--- src/rtl/uart_tx_fifo_if.sv ---
// ============================================================================
// Module      : uart_tx_fifo_if
// Description : Write-side valid/ready handshake for the buffered UART
//               transmitter. The producer uses the master modport and the
//               transmitter uses the slave modport.
// Revision    : 1.0 - initial release
// ============================================================================
`default_nettype none

interface uart_tx_fifo_if #(
    parameter int DATA_BITS = 8
);
    logic                 tx_valid;
    logic [DATA_BITS-1:0] tx_data;
    logic                 tx_ready;

    modport master (
        output tx_valid,
        output tx_data,
        input  tx_ready
    );

    modport slave (
        input  tx_valid,
        input  tx_data,
        output tx_ready
    );
endinterface

`default_nettype wire

--- src/rtl/uart_tx_fifo.sv ---
// ============================================================================
// Module      : uart_tx_fifo
// Description : Buffered UART transmitter. A circular FIFO with a valid/ready
//               write port feeds a frame FSM that sends start, data (LSB or
//               MSB first), optional parity and one or two stop bits. Frames
//               are sent back-to-back while the FIFO holds data.
// Revision    : 1.0 - initial release
// ============================================================================
`default_nettype none

module uart_tx_fifo #(
    parameter int    DATA_BITS   = 8,
    parameter int    STOP_BITS   = 1,
    parameter string FIRST_BIT   = "lsb",
    parameter string PARITY_TYPE = "none",
    parameter int    BAUDRATE    = 115200,
    parameter int    CLK_FREQ    = 75_000_000,
    parameter int    FIFO_DEPTH  = 16
) (
    input  wire logic                          clk,
    input  wire logic                          rst,
    uart_tx_fifo_if.slave                      wr,
    output logic                               tx,
    output logic                               busy,
    output logic [$clog2(FIFO_DEPTH):0]        fifo_count
);

    localparam int FULLBAUD = CLK_FREQ / BAUDRATE;
    localparam int AW       = $clog2(FIFO_DEPTH);
    localparam int CW       = $clog2(FULLBAUD);

    localparam bit MSB_FIRST = (FIRST_BIT == "msb");
    localparam bit PAR_EN    = (PARITY_TYPE != "none");
    localparam bit PAR_ODD   = (PARITY_TYPE == "odd");

    localparam logic [CW-1:0] LAST_CLK  = CW'(FULLBAUD - 1);
    localparam logic [CW-1:0] CLK_ONE   = CW'(1);
    localparam logic [3:0]    LAST_DATA = 4'(DATA_BITS - 1);
    localparam logic [3:0]    LAST_STOP = 4'(STOP_BITS - 1);
    localparam logic [AW:0]   PTR_ONE   = (AW + 1)'(1);

    typedef enum logic [2:0] {
        IDLE   = 3'd0,
        START  = 3'd1,
        DATA   = 3'd2,
        PARITY = 3'd3,
        STOP   = 3'd4
    } state_t;

    // ------------------------------------------------------------------
    // FIFO storage and pointers (one extra wrap bit distinguishes full
    // from empty when the address bits match)
    // ------------------------------------------------------------------
    logic [DATA_BITS-1:0] mem [FIFO_DEPTH];
    logic [AW:0]          wr_ptr;
    logic [AW:0]          rd_ptr;
    logic                 full;
    logic                 empty;
    logic                 push;
    logic                 pop;
    logic [DATA_BITS-1:0] head;

    assign empty       = (wr_ptr == rd_ptr);
    assign full        = (wr_ptr[AW] != rd_ptr[AW]) &&
                         (wr_ptr[AW-1:0] == rd_ptr[AW-1:0]);
    assign wr.tx_ready = !full && !rst;
    assign push        = wr.tx_valid && wr.tx_ready;
    assign head        = mem[rd_ptr[AW-1:0]];

    // Store accepted words; storage itself needs no reset.
    always_ff @(posedge clk) begin
        if (push) begin
            mem[wr_ptr[AW-1:0]] <= wr.tx_data;
        end
    end

    // Pointer and occupancy bookkeeping; a reset flushes the queue.
    always_ff @(posedge clk) begin
        if (rst) begin
            wr_ptr     <= '0;
            rd_ptr     <= '0;
            fifo_count <= '0;
        end else begin
            if (push) begin
                wr_ptr <= wr_ptr + PTR_ONE;
            end
            if (pop) begin
                rd_ptr <= rd_ptr + PTR_ONE;
            end
            case ({push, pop})
                2'b10:   fifo_count <= fifo_count + PTR_ONE;
                2'b01:   fifo_count <= fifo_count - PTR_ONE;
                default: fifo_count <= fifo_count;
            endcase
        end
    end

    // ------------------------------------------------------------------
    // Frame sequencer
    // ------------------------------------------------------------------
    state_t               state;
    state_t               state_next;
    logic [CW-1:0]        clk_cnt;
    logic [3:0]           bit_cnt;
    logic [DATA_BITS-1:0] shreg;
    logic [DATA_BITS-1:0] shreg_next;
    logic [DATA_BITS-1:0] shifted;
    logic                 first_bit;
    logic                 par_bit;
    logic                 par_next;
    logic                 tx_next;
    logic                 busy_next;
    logic                 bit_end;

    assign bit_end = (clk_cnt == LAST_CLK);

    // The bit currently on the line always sits at the outgoing end of
    // the shift register; the register moves one place per data bit.
    if (MSB_FIRST) begin : g_msb_first
        assign shifted   = {shreg[DATA_BITS-2:0], 1'b0};
        assign first_bit = shreg_next[DATA_BITS-1];
    end else begin : g_lsb_first
        assign shifted   = {1'b0, shreg[DATA_BITS-1:1]};
        assign first_bit = shreg_next[0];
    end

    // State register.
    always_ff @(posedge clk) begin
        if (rst) begin
            state <= IDLE;
        end else begin
            state <= state_next;
        end
    end

    // Next-state, pop decision and next line value.
    always_comb begin
        state_next = state;
        pop        = 1'b0;
        shreg_next = shreg;
        par_next   = par_bit;
        case (state)
            IDLE: begin
                if (!empty) begin
                    pop        = 1'b1;
                    state_next = START;
                end
            end
            START: begin
                if (bit_end) begin
                    state_next = DATA;
                end
            end
            DATA: begin
                if (bit_end) begin
                    shreg_next = shifted;
                    if (bit_cnt == LAST_DATA) begin
                        state_next = PAR_EN ? PARITY : STOP;
                    end
                end
            end
            PARITY: begin
                if (bit_end) begin
                    state_next = STOP;
                end
            end
            STOP: begin
                if (bit_end && (bit_cnt == LAST_STOP)) begin
                    if (!empty) begin
                        pop        = 1'b1;
                        state_next = START;
                    end else begin
                        state_next = IDLE;
                    end
                end
            end
            default: state_next = IDLE;
        endcase

        if (pop) begin
            shreg_next = head;
            par_next   = (^head) ^ PAR_ODD;
        end

        tx_next = 1'b1;
        case (state_next)
            START:   tx_next = 1'b0;
            DATA:    tx_next = first_bit;
            PARITY:  tx_next = par_next;
            default: tx_next = 1'b1;
        endcase
        busy_next = (state_next != IDLE);
    end

    // Bit timing counters, shift register and registered line outputs.
    always_ff @(posedge clk) begin
        if (rst) begin
            clk_cnt <= '0;
            bit_cnt <= '0;
            shreg   <= '0;
            par_bit <= 1'b0;
            tx      <= 1'b1;
            busy    <= 1'b0;
        end else begin
            shreg   <= shreg_next;
            par_bit <= par_next;
            tx      <= tx_next;
            busy    <= busy_next;
            if ((state_next != state) || (state == IDLE)) begin
                clk_cnt <= '0;
                bit_cnt <= '0;
            end else if (bit_end) begin
                clk_cnt <= '0;
                bit_cnt <= bit_cnt + 4'd1;
            end else begin
                clk_cnt <= clk_cnt + CLK_ONE;
            end
        end
    end

endmodule

`default_nettype wire

--- src/flat_wrapper.sv ---
// flat-port wrapper written by rule: the top's interface ports become plain ports
module uart_tx_fifo_flat 
#(
    parameter int    DATA_BITS   = 8,
    parameter int    STOP_BITS   = 1,
    parameter string FIRST_BIT   = "   ",
    parameter string PARITY_TYPE = "    ",
    parameter int    BAUDRATE    = 115200,
    parameter int    CLK_FREQ    = 75_000_000,
    parameter int    FIFO_DEPTH  = 16
)
  (clk, rst, tx, busy, fifo_count, wr_tx_valid, wr_tx_data, wr_tx_ready);
  uart_tx_fifo_if #(.DATA_BITS(DATA_BITS)) wr_i ();
  input  wire logic clk;
  input  wire logic rst;
  output logic tx;
  output logic busy;
  output logic [$clog2(FIFO_DEPTH):0] fifo_count;
  input wire logic [$bits(wr_i.tx_valid)-1:0] wr_tx_valid;
  input wire logic [$bits(wr_i.tx_data)-1:0] wr_tx_data;
  output wire logic [$bits(wr_i.tx_ready)-1:0] wr_tx_ready;
  assign wr_i.tx_valid = wr_tx_valid;
  assign wr_i.tx_data = wr_tx_data;
  assign wr_tx_ready = wr_i.tx_ready;
  uart_tx_fifo #(.DATA_BITS(DATA_BITS), .STOP_BITS(STOP_BITS), .FIRST_BIT(FIRST_BIT), .PARITY_TYPE(PARITY_TYPE), .BAUDRATE(BAUDRATE), .CLK_FREQ(CLK_FREQ), .FIFO_DEPTH(FIFO_DEPTH)) u_core (.clk(clk), .rst(rst), .wr(wr_i), .tx(tx), .busy(busy), .fifo_count(fifo_count));
endmodule
--- config.mk ---
export PLATFORM = asap7
export DESIGN_NAME = uart_tx_fifo_flat
export DESIGN_NICKNAME = d
export VERILOG_FILES = /design/src/rtl/uart_tx_fifo_if.sv /design/src/rtl/uart_tx_fifo.sv /design/src/flat_wrapper.sv
export SDC_FILE = /design/constraint.sdc
export NUM_CORES = 1
export LEC_CHECK = 0
export BUFFER_PORTS_ARGS = -buffer_cell BUFx2_ASAP7_75t_R
export CAP_MARGIN = 20
export CORE_ASPECT_RATIO = 1.5
export CORE_MARGIN = 1
export CORE_UTILIZATION = 40
export CORNER = BC
export CTS_CLUSTER_SIZE = 10
export DETAILED_ROUTE_END_ITERATION = 12
export MAX_ROUTING_LAYER = M5
export PLACE_DENSITY = 0.64
export SETUP_SLACK_MARGIN = 30.0
export SLEW_MARGIN = 5
export SYNTH_ARGS = -nofsm -noshare
export SYNTH_HDL_FRONTEND = slang
export SYNTH_SLANG_ARGS = --single-unit
--- constraint.sdc ---
# times in ps, capacitances in fF
create_clock -name clk -period 310 [get_ports clk]
set_clock_uncertainty 10 [all_clocks]
set_input_delay 15.5 -clock clk [delete_from_list [all_inputs] [get_ports clk]]
set_output_delay 15.5 -clock clk [all_outputs]
set_load 3 [all_outputs]
==> results of run 1 <==
[cell usage in the layout (no fill, tap or decap), types with 4 or more instances in the layout]
master	synthesis	routed
BUFx10	0	16
OA33x2	16	16
DFFHQNx1	175	174
OR4x1	7	7
AND3x1	31	30
NOR2x1	69	69
BUFx3	11	34
OR3x1	20	20
OR2x2	9	9
INVx1	101	101
XOR2x2	4	4
AOI21x1	4	4
OAI21x1	5	5
BUFx2	37	59
OA211x2	67	67
BUFx24	0	4
XNOR2x2	16	16
AND2x2	22	21
AO32x1	5	5
AO21x1	70	70
INVx3	0	4
NAND2x1	156	155
OA21x2	73	73
AND5x2	5	6
[where the power goes]
group          switching, mW  internal (mW)  total [mW]
clock network          0.343          0.475       0.818
logic                  0.471          0.627        1.10
registers             0.0799           1.02        1.10
total                  0.894           2.12        3.02
[sequential cells by signal (all words and copies together) (netlist names), named ones only]
signal             flops
u_core.bit_cnt         4
u_core.busy            1
u_core.clk_cnt        10
u_core.fifo_count      5
u_core.mem           128
u_core.par_bit         1
u_core.rd_ptr          5
u_core.shreg           8
u_core.state           3
u_core.tx              1
u_core.wr_ptr          5
[path summary, 6_finish.rpt]
path / to / slack, ps / depth (start not counted)
worst min register to register: u_core.mem[6][7] / 35 / 2
worst max register to register: u_core.par_bit / 30 / 9
worst min-delay path: u_core.wr_ptr[0] / 3 / 6
worst max-delay path: u_core.par_bit / 30 / 9
[layer usage]
metal  up-vias  GRT usage (%)
M7           -              -
M2        4286           15.7
M5           0           1.72
M3         239           16.9
M6           0              -
M1        3218              -
M4          33           1.79
[timing repair]
item	4_1_cts	5_1_grt
hold buffers	41	0
endpoints found under the setup margin	1	3
setup buffers	2	6
pin swaps	4	20
resized for setup	0	2
cloned	0	2
hold endpoints to repair	146	0
[stage by stage]
stage | area, µm² | instances | TNS, ps | util, % | setup WS, ps
global placement | 125 | 1076 | 0 | 41.8 | 14.6
finish | 135 | 1159 | 0 | 45.3 | 29.6
global route | 135 | 1159 | 0 | 45.3 | 22.3
floorplan | 122 | 936 | -2.56 | - | -2.56
detailed placement | 125 | 1076 | 0 | 41.8 | 11.7
CTS | 134 | 1151 | 0 | 44.8 | 27.1
[logic make-up (layout without fill, tap and decap cells)]
family / count (synthesis) / count (layout) / share of synthesized area, %
buf+inv: 163 / 230 / 8.33
simple gates: 331 / 331 / 25.1
xor+xnor: 23 / 23 / 3.07
flops: 175 / 175 / 42.0
compound gates: 242 / 242 / 21.1
fa+ha+maj: 2 / 2 / 0.336
[worst max-delay path: stages, from the launching register on]
cell and delay, ps:
DFFHQNx3 56, BUFx24 25, NAND2x1 9, OA211x2 27
OA33x2 30, NAND2x1 15, XNOR2x2 28, XNOR2x2 22
XNOR2x1 16, OA211x2 19
[cell type report]
class	instances	share of cell area [%]
inverter	101	3.26
clock buffer	24	3.74
multi-input combinational	598	44.9
timing repair buffer	97	6.49
clock inverter	8	0.549
tap	156	3.36
sequential	175	37.7
==> qor.yml, run 1 <==
vias_per_cell: 6.71
drive_above_1_share_pct: 35.3
nets: 1003
synth_cells: 936
rsz0062_at_grt: "yes"
drt_pass1_iterations: 4
synth_area_leaders: "DFFHQNx1 42%, NAND2x1 11%, OA211x2 6.4%, OA21x2 6.1%, AO21x1 5.0%"
grt_pass1_vias: 7233
p_leak_nw: 90.4
area_growth_syn_to_layout_pct: 11.4
ys_top_cells_by_count: "175 x DFFHQNx1, 156 x NAND2x1, 101 x INVx1"
grt_pass1_wl_um: 3580
drt_wl_total_um: 2330
multiInputGateArea_um2: 60.8
tightest_slew_ps: 119
gp_congestion: 0.581
fp.dieW_um: 16.2
ys.warnings.count: 1
timing.slew.headroom_pct: 62.8
power_density_mw_per_mm2: 22300
vias: 7776
syn_area_um2: 121
whs_ps: 3.31
first_iter_violations: 158
cts_made_buffers: 17
fmax_mhz: 3570
syn_area_per_cell_um2: 0.130
die_area_um2: 379
p_total_mw: 3.02
maxSlewViolCount: 0
path_class: "reg -> reg"
grt.total_usage_pct: 9.78
synth_top_area_share_pct: 42.0
regArea_um2: 51.1
htree_levels: 4
initial_utilization_pct: 40.6
wire_per_inst_um: 2.01
crit_fanout: 29
min-delay-start: "wr_tx_valid"
ys.flop_type: "DFFHQNx1"
startpoint_type: "register"
num_antenna_cells: 0
ys_seq_elements: 175
required_ps: 356
dp_hpwl_um: 1520
cp.arrival_ps: 327
maxUsedRoutingLayer: "M5"
clockBufferDepth: 2
yosysMostFrequentCell: "DFFHQNx1"
status: "complete, no violations"
grt_max_degree: 72
finalCritPeriodShare_pct: 90.4
async_flop_share_pct: 0
finalSetupViolCount: 0
clock_sinks: 175
hold_path.class: "in -> reg"
root_buffer: "BUFx4"
crit_path_end_kind: "register"
syn-num-nets: 949
synth_area_leader_cell: "DFFHQNx1"
row_count: 78
fillers: 1476
dr_wl_m4_um: 109
hold_viol: 0
max_cap_violations: 0
die_height_um: 23.3
gr-total-overflow: 0
wl_m2_um: 925
boundaryPins: 19
cts_tree: "done"
ant_nets: 0
ys_types: 36
wl_m3_um: 1260
period_minus_slack_ps: 280
io_buffers: 18
ir_drop_uv: 5590
seq_area_frac_synth_pct: 42.0
clk_pin_slew_ps: 14
core_area_um2: 299
clk_latency_ps: 66
remaining_drc_errors: 0
No activity file was read; power rests on OpenSTA's default activity.
==> run 2, diff against run 1 <==
--- a/config.mk
+++ b/config.mk
@@ -5,7 +5,6 @@
 export SDC_FILE = /design/constraint.sdc
 export NUM_CORES = 1
 export LEC_CHECK = 0
-export BUFFER_PORTS_ARGS = -buffer_cell BUFx2_ASAP7_75t_R
 export CAP_MARGIN = 20
 export CORE_ASPECT_RATIO = 1.5
 export CORE_MARGIN = 1
@@ -13,8 +12,10 @@
 export CORNER = BC
 export CTS_CLUSTER_SIZE = 10
 export DETAILED_ROUTE_END_ITERATION = 12
+export DONT_BUFFER_PORTS = 1
 export MAX_ROUTING_LAYER = M5
 export PLACE_DENSITY = 0.64
+export REMOVE_ABC_BUFFERS = 1
 export SETUP_SLACK_MARGIN = 30.0
 export SLEW_MARGIN = 5
 export SYNTH_ARGS = -nofsm -noshare
==> run 2 against run 1 <==
  * Final area rose by 0.85%
  * Die area did not move
  * Utilization rose by 0.39 points
  * Register-to-register slack got worse by 5 ps
  * Via count rose by 2.1%
  * Non-clock buffer count rose by 26
  * Sequential power barely moved
  * Critical path depth rose by 4
  * Combinational power barely moved
  * Clock-buffer cell count fell by 1
==> qor.yml, run 2 (synthesized netlist as in run 1, its figures left out) <==
hold_viol: 0
die_height_um: 23.3
path_class: "reg -> reg"
timing.slew.headroom_pct: 63.4
drt_wl_total_um: 2310
grt.total_usage_pct: 9.72
gp_congestion: 0.573
cts_made_buffers: 17
num_antenna_cells: 0
boundaryPins: 19
core_area_um2: 299
area_growth_syn_to_layout_pct: 12.4
tightest_slew_ps: 117
slowest_stage: "DFFHQNx1"
path_cells: "INVx1 > AND4x1 > AND3x1 > OA21x2 > AND2x4 > FAx1 > INVx1 > FAx1 > INVx1 > AND3x1 > AO21x1 > XNOR2x2 > AND2x2"
die_area_um2: 379
max_cap_violations: 0
gr-total-overflow: 0
slowest_delay_ps: 38
finalCritPeriodShare_pct: 92.0
dp_hpwl_um: 1470
wire_per_inst_um: 1.95
cp_common_cell: "INVx1"
drive_above_1_share_pct: 36.7
crit_family: "simple AND/OR/NAND/NOR gates"
setup_tns_ps: 0
htree_levels: 4
finalNonFillerCells: 1185
required_ps: 355
maxSlewViolCount: 0
fmax_mhz: 3510
p_leak_nw: 90.9
hold_path.class: "in -> reg"
dr_wl_m4_um: 107
detailedPlace.worstSlack_ps: 7.33
rsz0062_at_grt: "yes"
final_common_cell: "DFFHQNx1"
ant_nets: 0
first_iter_violations: 181
crit_fanout: 3
row_count: 78
status: "complete, no violations"
remaining_drc_errors: 0
initial_utilization_pct: 40.6
cts_tree: "done"
clockBufferDepth: 2
io_buffers: 0
ir_drop_uv: 6280
clock_sinks: 175
grt_pass1_wl_um: 3560
internal_power_mw: 2.09
drt_pass1_iterations: 6
regArea_um2: 51.1
multiInputGateArea_um2: 60.6
swShare_pct: 30.0
root_buffer: "BUFx4"
clk_pin_slew_ps: 14
cp.arrival_ps: 331
clockPowerShare_pct: 26.5
path_buf_inv: 3
nets: 1029
wl_m2_um: 896
power.switching_uw: 894
power_frac_seq_pct: 36.9
finalSetupViolCount: 0
largest_reg_flops: 128
startpoint_type: "register"
grt_pass1_vias: 7263
vias_per_cell: 6.70
grt_max_degree: 44
setup_ws_ps: 24.8
crit_path_end_kind: "register"
period_minus_slack_ps: 285
post-place-cells: 1060
clk_latency_ps: 64
wl_m3_um: 1260
vias: 7942
fp.dieW_um: 16.2
comb_power_share_pct: 36.6
fillers: 1464
mostFrequentLayoutCells: "174 x DFFHQNx1, 156 x NAND2x1, 101 x INVx1"
power_density_mw_per_mm2: 21800
[run 2: cell type report]
type	count	area share (%)
multi-input combinational	598	44.4
sequential	175	37.4
timing repair buffer	123	7.55
clock buffer	23	3.47
tap	156	3.33
inverter	101	3.24
clock inverter	9	0.598
[run 2: layer usage]
layer / part of all wire [%] / global-route usage [%]
M2: 39 / 15.5
M3: 55 / 16.8
M4: 4.6 / 1.70
M5: 1.6 / 1.96
M6: 0 / -
M7: 0 / -
[run 2: repair_timing]
action,CTS,global route
setup endpoints to repair,2,8
hold buffers,82,1
setup buffers,6,2
gates cloned,0,2
hold endpoints to repair,174,4
pin swaps,5,1
resized for setup,3,15
[run 2: power by group through the flow]
| stage | logic (mW) | registers, mW | clock network [mW] |
|---|---|---|---|
| after floorplan | 0.845 | 1.18 | 0 |
| after global placement | 1.00 | 1.13 | 0 |
| after detailed placement | 0.999 | 1.13 | 0 |
| after CTS | 1.06 | 1.10 | 0.799 |
| after global routing | 1.14 | 1.10 | 0.826 |
| final | 1.09 | 1.10 | 0.791 |
[run 2: worst paths after layout]
path	cells past startpoint	end	slack (ps)	start
hold / removal	5	u_core.mem[12][4]	10	wr_tx_data[4]
setup / recovery	13	u_core.fifo_count[3]	25	u_core.clk_cnt[9]
hold reg to reg	2	u_core.mem[15][5]	36	u_core.mem[15][5]
setup reg to reg	13	u_core.fifo_count[3]	25	u_core.clk_cnt[9]
[run 2: through the flow]
stage	util, %	power [mW]	cell area [µm²]	hold slack [ps]
2_1_floorplan	-	2.03	116	1.09
3_3_place_gp	41.2	2.13	123	3.17
3_5_place_dp	41.2	2.13	123	3.06
4_1_cts	45.3	2.96	135	0.322
5_1_grt	45.6	3.07	137	7.95
6_report	45.6	2.98	137	9.62
[run 2: worst reg2reg max path: stages, from the launching register on]
cell and delay [ps]:
DFFHQNx1 38, INVx1 13, AND4x1 29, AND3x1 25, OA21x2 20, AND2x4 15, FAx1 18, INVx1 16
FAx1 18, INVx1 10, AND3x1 18, AO21x1 13, XNOR2x2 21, AND2x2 14
==> run 3, diff against run 2 <==
--- a/config.mk
+++ b/config.mk
@@ -6,15 +6,13 @@
 export NUM_CORES = 1
 export LEC_CHECK = 0
 export CAP_MARGIN = 20
-export CORE_ASPECT_RATIO = 1.5
 export CORE_MARGIN = 1
-export CORE_UTILIZATION = 40
+export CORE_UTILIZATION = 57
 export CORNER = BC
-export CTS_CLUSTER_SIZE = 10
 export DETAILED_ROUTE_END_ITERATION = 12
 export DONT_BUFFER_PORTS = 1
 export MAX_ROUTING_LAYER = M5
-export PLACE_DENSITY = 0.64
+export PLACE_DENSITY = 0.83
 export REMOVE_ABC_BUFFERS = 1
 export SETUP_SLACK_MARGIN = 30.0
 export SLEW_MARGIN = 5
==> run 3 against run 2 <==
  * Total power decreased by 1.8%
  * Cell count decreased by 5.0%
  * Register-to-register slack got worse by 5 ps
  * Sequential power about the same
  * Critical path type unchanged
==> qor.yml, run 3 (synthesized netlist as in run 1, its figures left out) <==
status: "complete, no violations"
area_growth_syn_to_layout_pct: 11.1
max_cap_violations: 0
worstReg2RegEnd: "u_core.par_bit"
wire_per_inst_um: 1.94
cts_made_buffers: 17
die_height_um: 16.6
dp_hpwl_um: 1320
gr-total-overflow: 0
gp_congestion: 0.595
drive_above_1_share_pct: 36.3
num_antenna_cells: 0
startpoint_type: "register"
ff2ff_path_depth: 8
detailedPlace.worstSlack_ps: 5.03
grt.total_usage_pct: 12.6
finalCritPeriodShare_pct: 93.5
stdcell_area_um2: 135
maxSlewViolCount: 0
mostFrequentLayoutCells: "174 x DFFHQNx1, 156 x NAND2x1, 101 x INVx1"
grt_pass1_vias: 7344
grt_pass1_wl_um: 3510
min-delay-start: "wr_tx_data[5]"
clk_latency_ps: 64
setup_ws_ps: 20.3
finalSetupViolCount: 0
swShare_pct: 31.6
timing.slew.headroom_pct: 63.4
largest_reg_flops: 128
dpl_cell_area_um2: 121
clock_sinks: 175
htree_levels: 4
hold_path.class: "in -> reg"
drt_wl_total_um: 2190
vias_per_cell: 7.14
final_common_cell: "DFFHQNx1"
fp.dieW_um: 16.6
core_area_um2: 208
rsz0062_at_grt: "yes"
fmax_mhz: 3450
drt_pass1_iterations: 5
power.switching_uw: 925
hold_viol: 0
root_buffer: "BUFx4"
reg2reg_slack_ps: 20
power_density_mw_per_mm2: 21700
initial_utilization_pct: 58.4
clockBufferDepth: 2
clockPowerShare_pct: 26.1
required_ps: 361
crit_fanout: 56
grt_max_degree: 57
row_count: 53
io_buffers: 0
internal_power_mw: 2.00
nets: 1020
post-place-cells: 1005
p_total_mw: 2.93
tightest_slew_ps: 117
p_leak_nw: 88.2
crit_path_end_kind: "register"
period_minus_slack_ps: 290
wl_m2_um: 860
cp.arrival_ps: 340
vias: 8041
comb_power_share_pct: 36.3
hold_path_end: "u_core.mem[11][5]"
ir_drop_uv: 7900
path_class: "reg -> reg"
min_path_cells: 5
ant_nets: 0
first_iter_violations: 202
dr_wl_m4_um: 204
clk_pin_slew_ps: 15
finalNonFillerCells: 1126
die_area_um2: 275
boundaryPins: 19
wl_m3_um: 1090
remaining_drc_errors: 0
cts_tree: "done"
power_frac_seq_pct: 37.6
run 3: worst max-delay path by stage:
stage                                 endpoint  slack [ps]  depth (start not counted)
after floorplan                 u_core.par_bit        -215                          7
after global placement    u_core.fifo_count[3]           7                         13
after detailed placement  u_core.fifo_count[3]           5                         13
after CTS                 u_core.fifo_count[3]          28                         13
after global routing      u_core.fifo_count[3]          23                         13
final                           u_core.par_bit          20                          8
run 3: layer usage:
metal / up-vias / GRT usage (%) / part of all wire (%)
M1: 3253 / - / -
M2: 4336 / 23.0 / 39
M3: 418 / 19.8 / 50
M4: 34 / 2.24 / 9.3
M5: 0 / 1.73 / 1.4
M6: 0 / - / 0
M7: - / - / 0
run 3: stage by stage:
stage	hold WS, ps	TNS (ps)	util, %
after floorplan	1.09	-1561	-
after detailed placement	3.28	0	58.3
after global routing	2.44	0	64.9
after CTS	0.943	0	64.8
final	3.32	0	64.9
after global placement	3.67	0	58.3
run 3: what timing repair did:
item	CTS	global route
resized for setup	4	2
pin swaps	7	6
hold buffers	79	0
setup buffers	8	2
endpoints found under the setup margin	2	15
endpoints found under the hold margin	174	0
run 3: power groups by stage:
stage / clock network [mW] / logic, mW / registers, mW
2_1_floorplan: 0 / 0.845 / 1.18
3_3_place_gp: 0 / 0.978 / 1.13
3_5_place_dp: 0 / 0.985 / 1.13
4_1_cts: 0.767 / 1.06 / 1.10
5_1_grt: 0.793 / 1.10 / 1.11
6_report: 0.764 / 1.06 / 1.10
run 3: layout make-up:
cell class,count,area (µm²)
clock inverters,13,2.99
repair buffers,114,9.05
inverters,101,4.42
clock buffers,19,3.72
well taps,106,3.09
flip-flops and latches,175,51.1
multi-input cells,598,60.7
fillers,949,72.9
run 3: critical path, stage by stage, from the launching register on:
cell,delay [ps]
DFFHQNx3,54
BUFx10,27
OA211x2,40
OA33x2,30
AND2x2,18
XNOR2x2,21
XNOR2x2,26
XNOR2x1,15
OA211x2,22
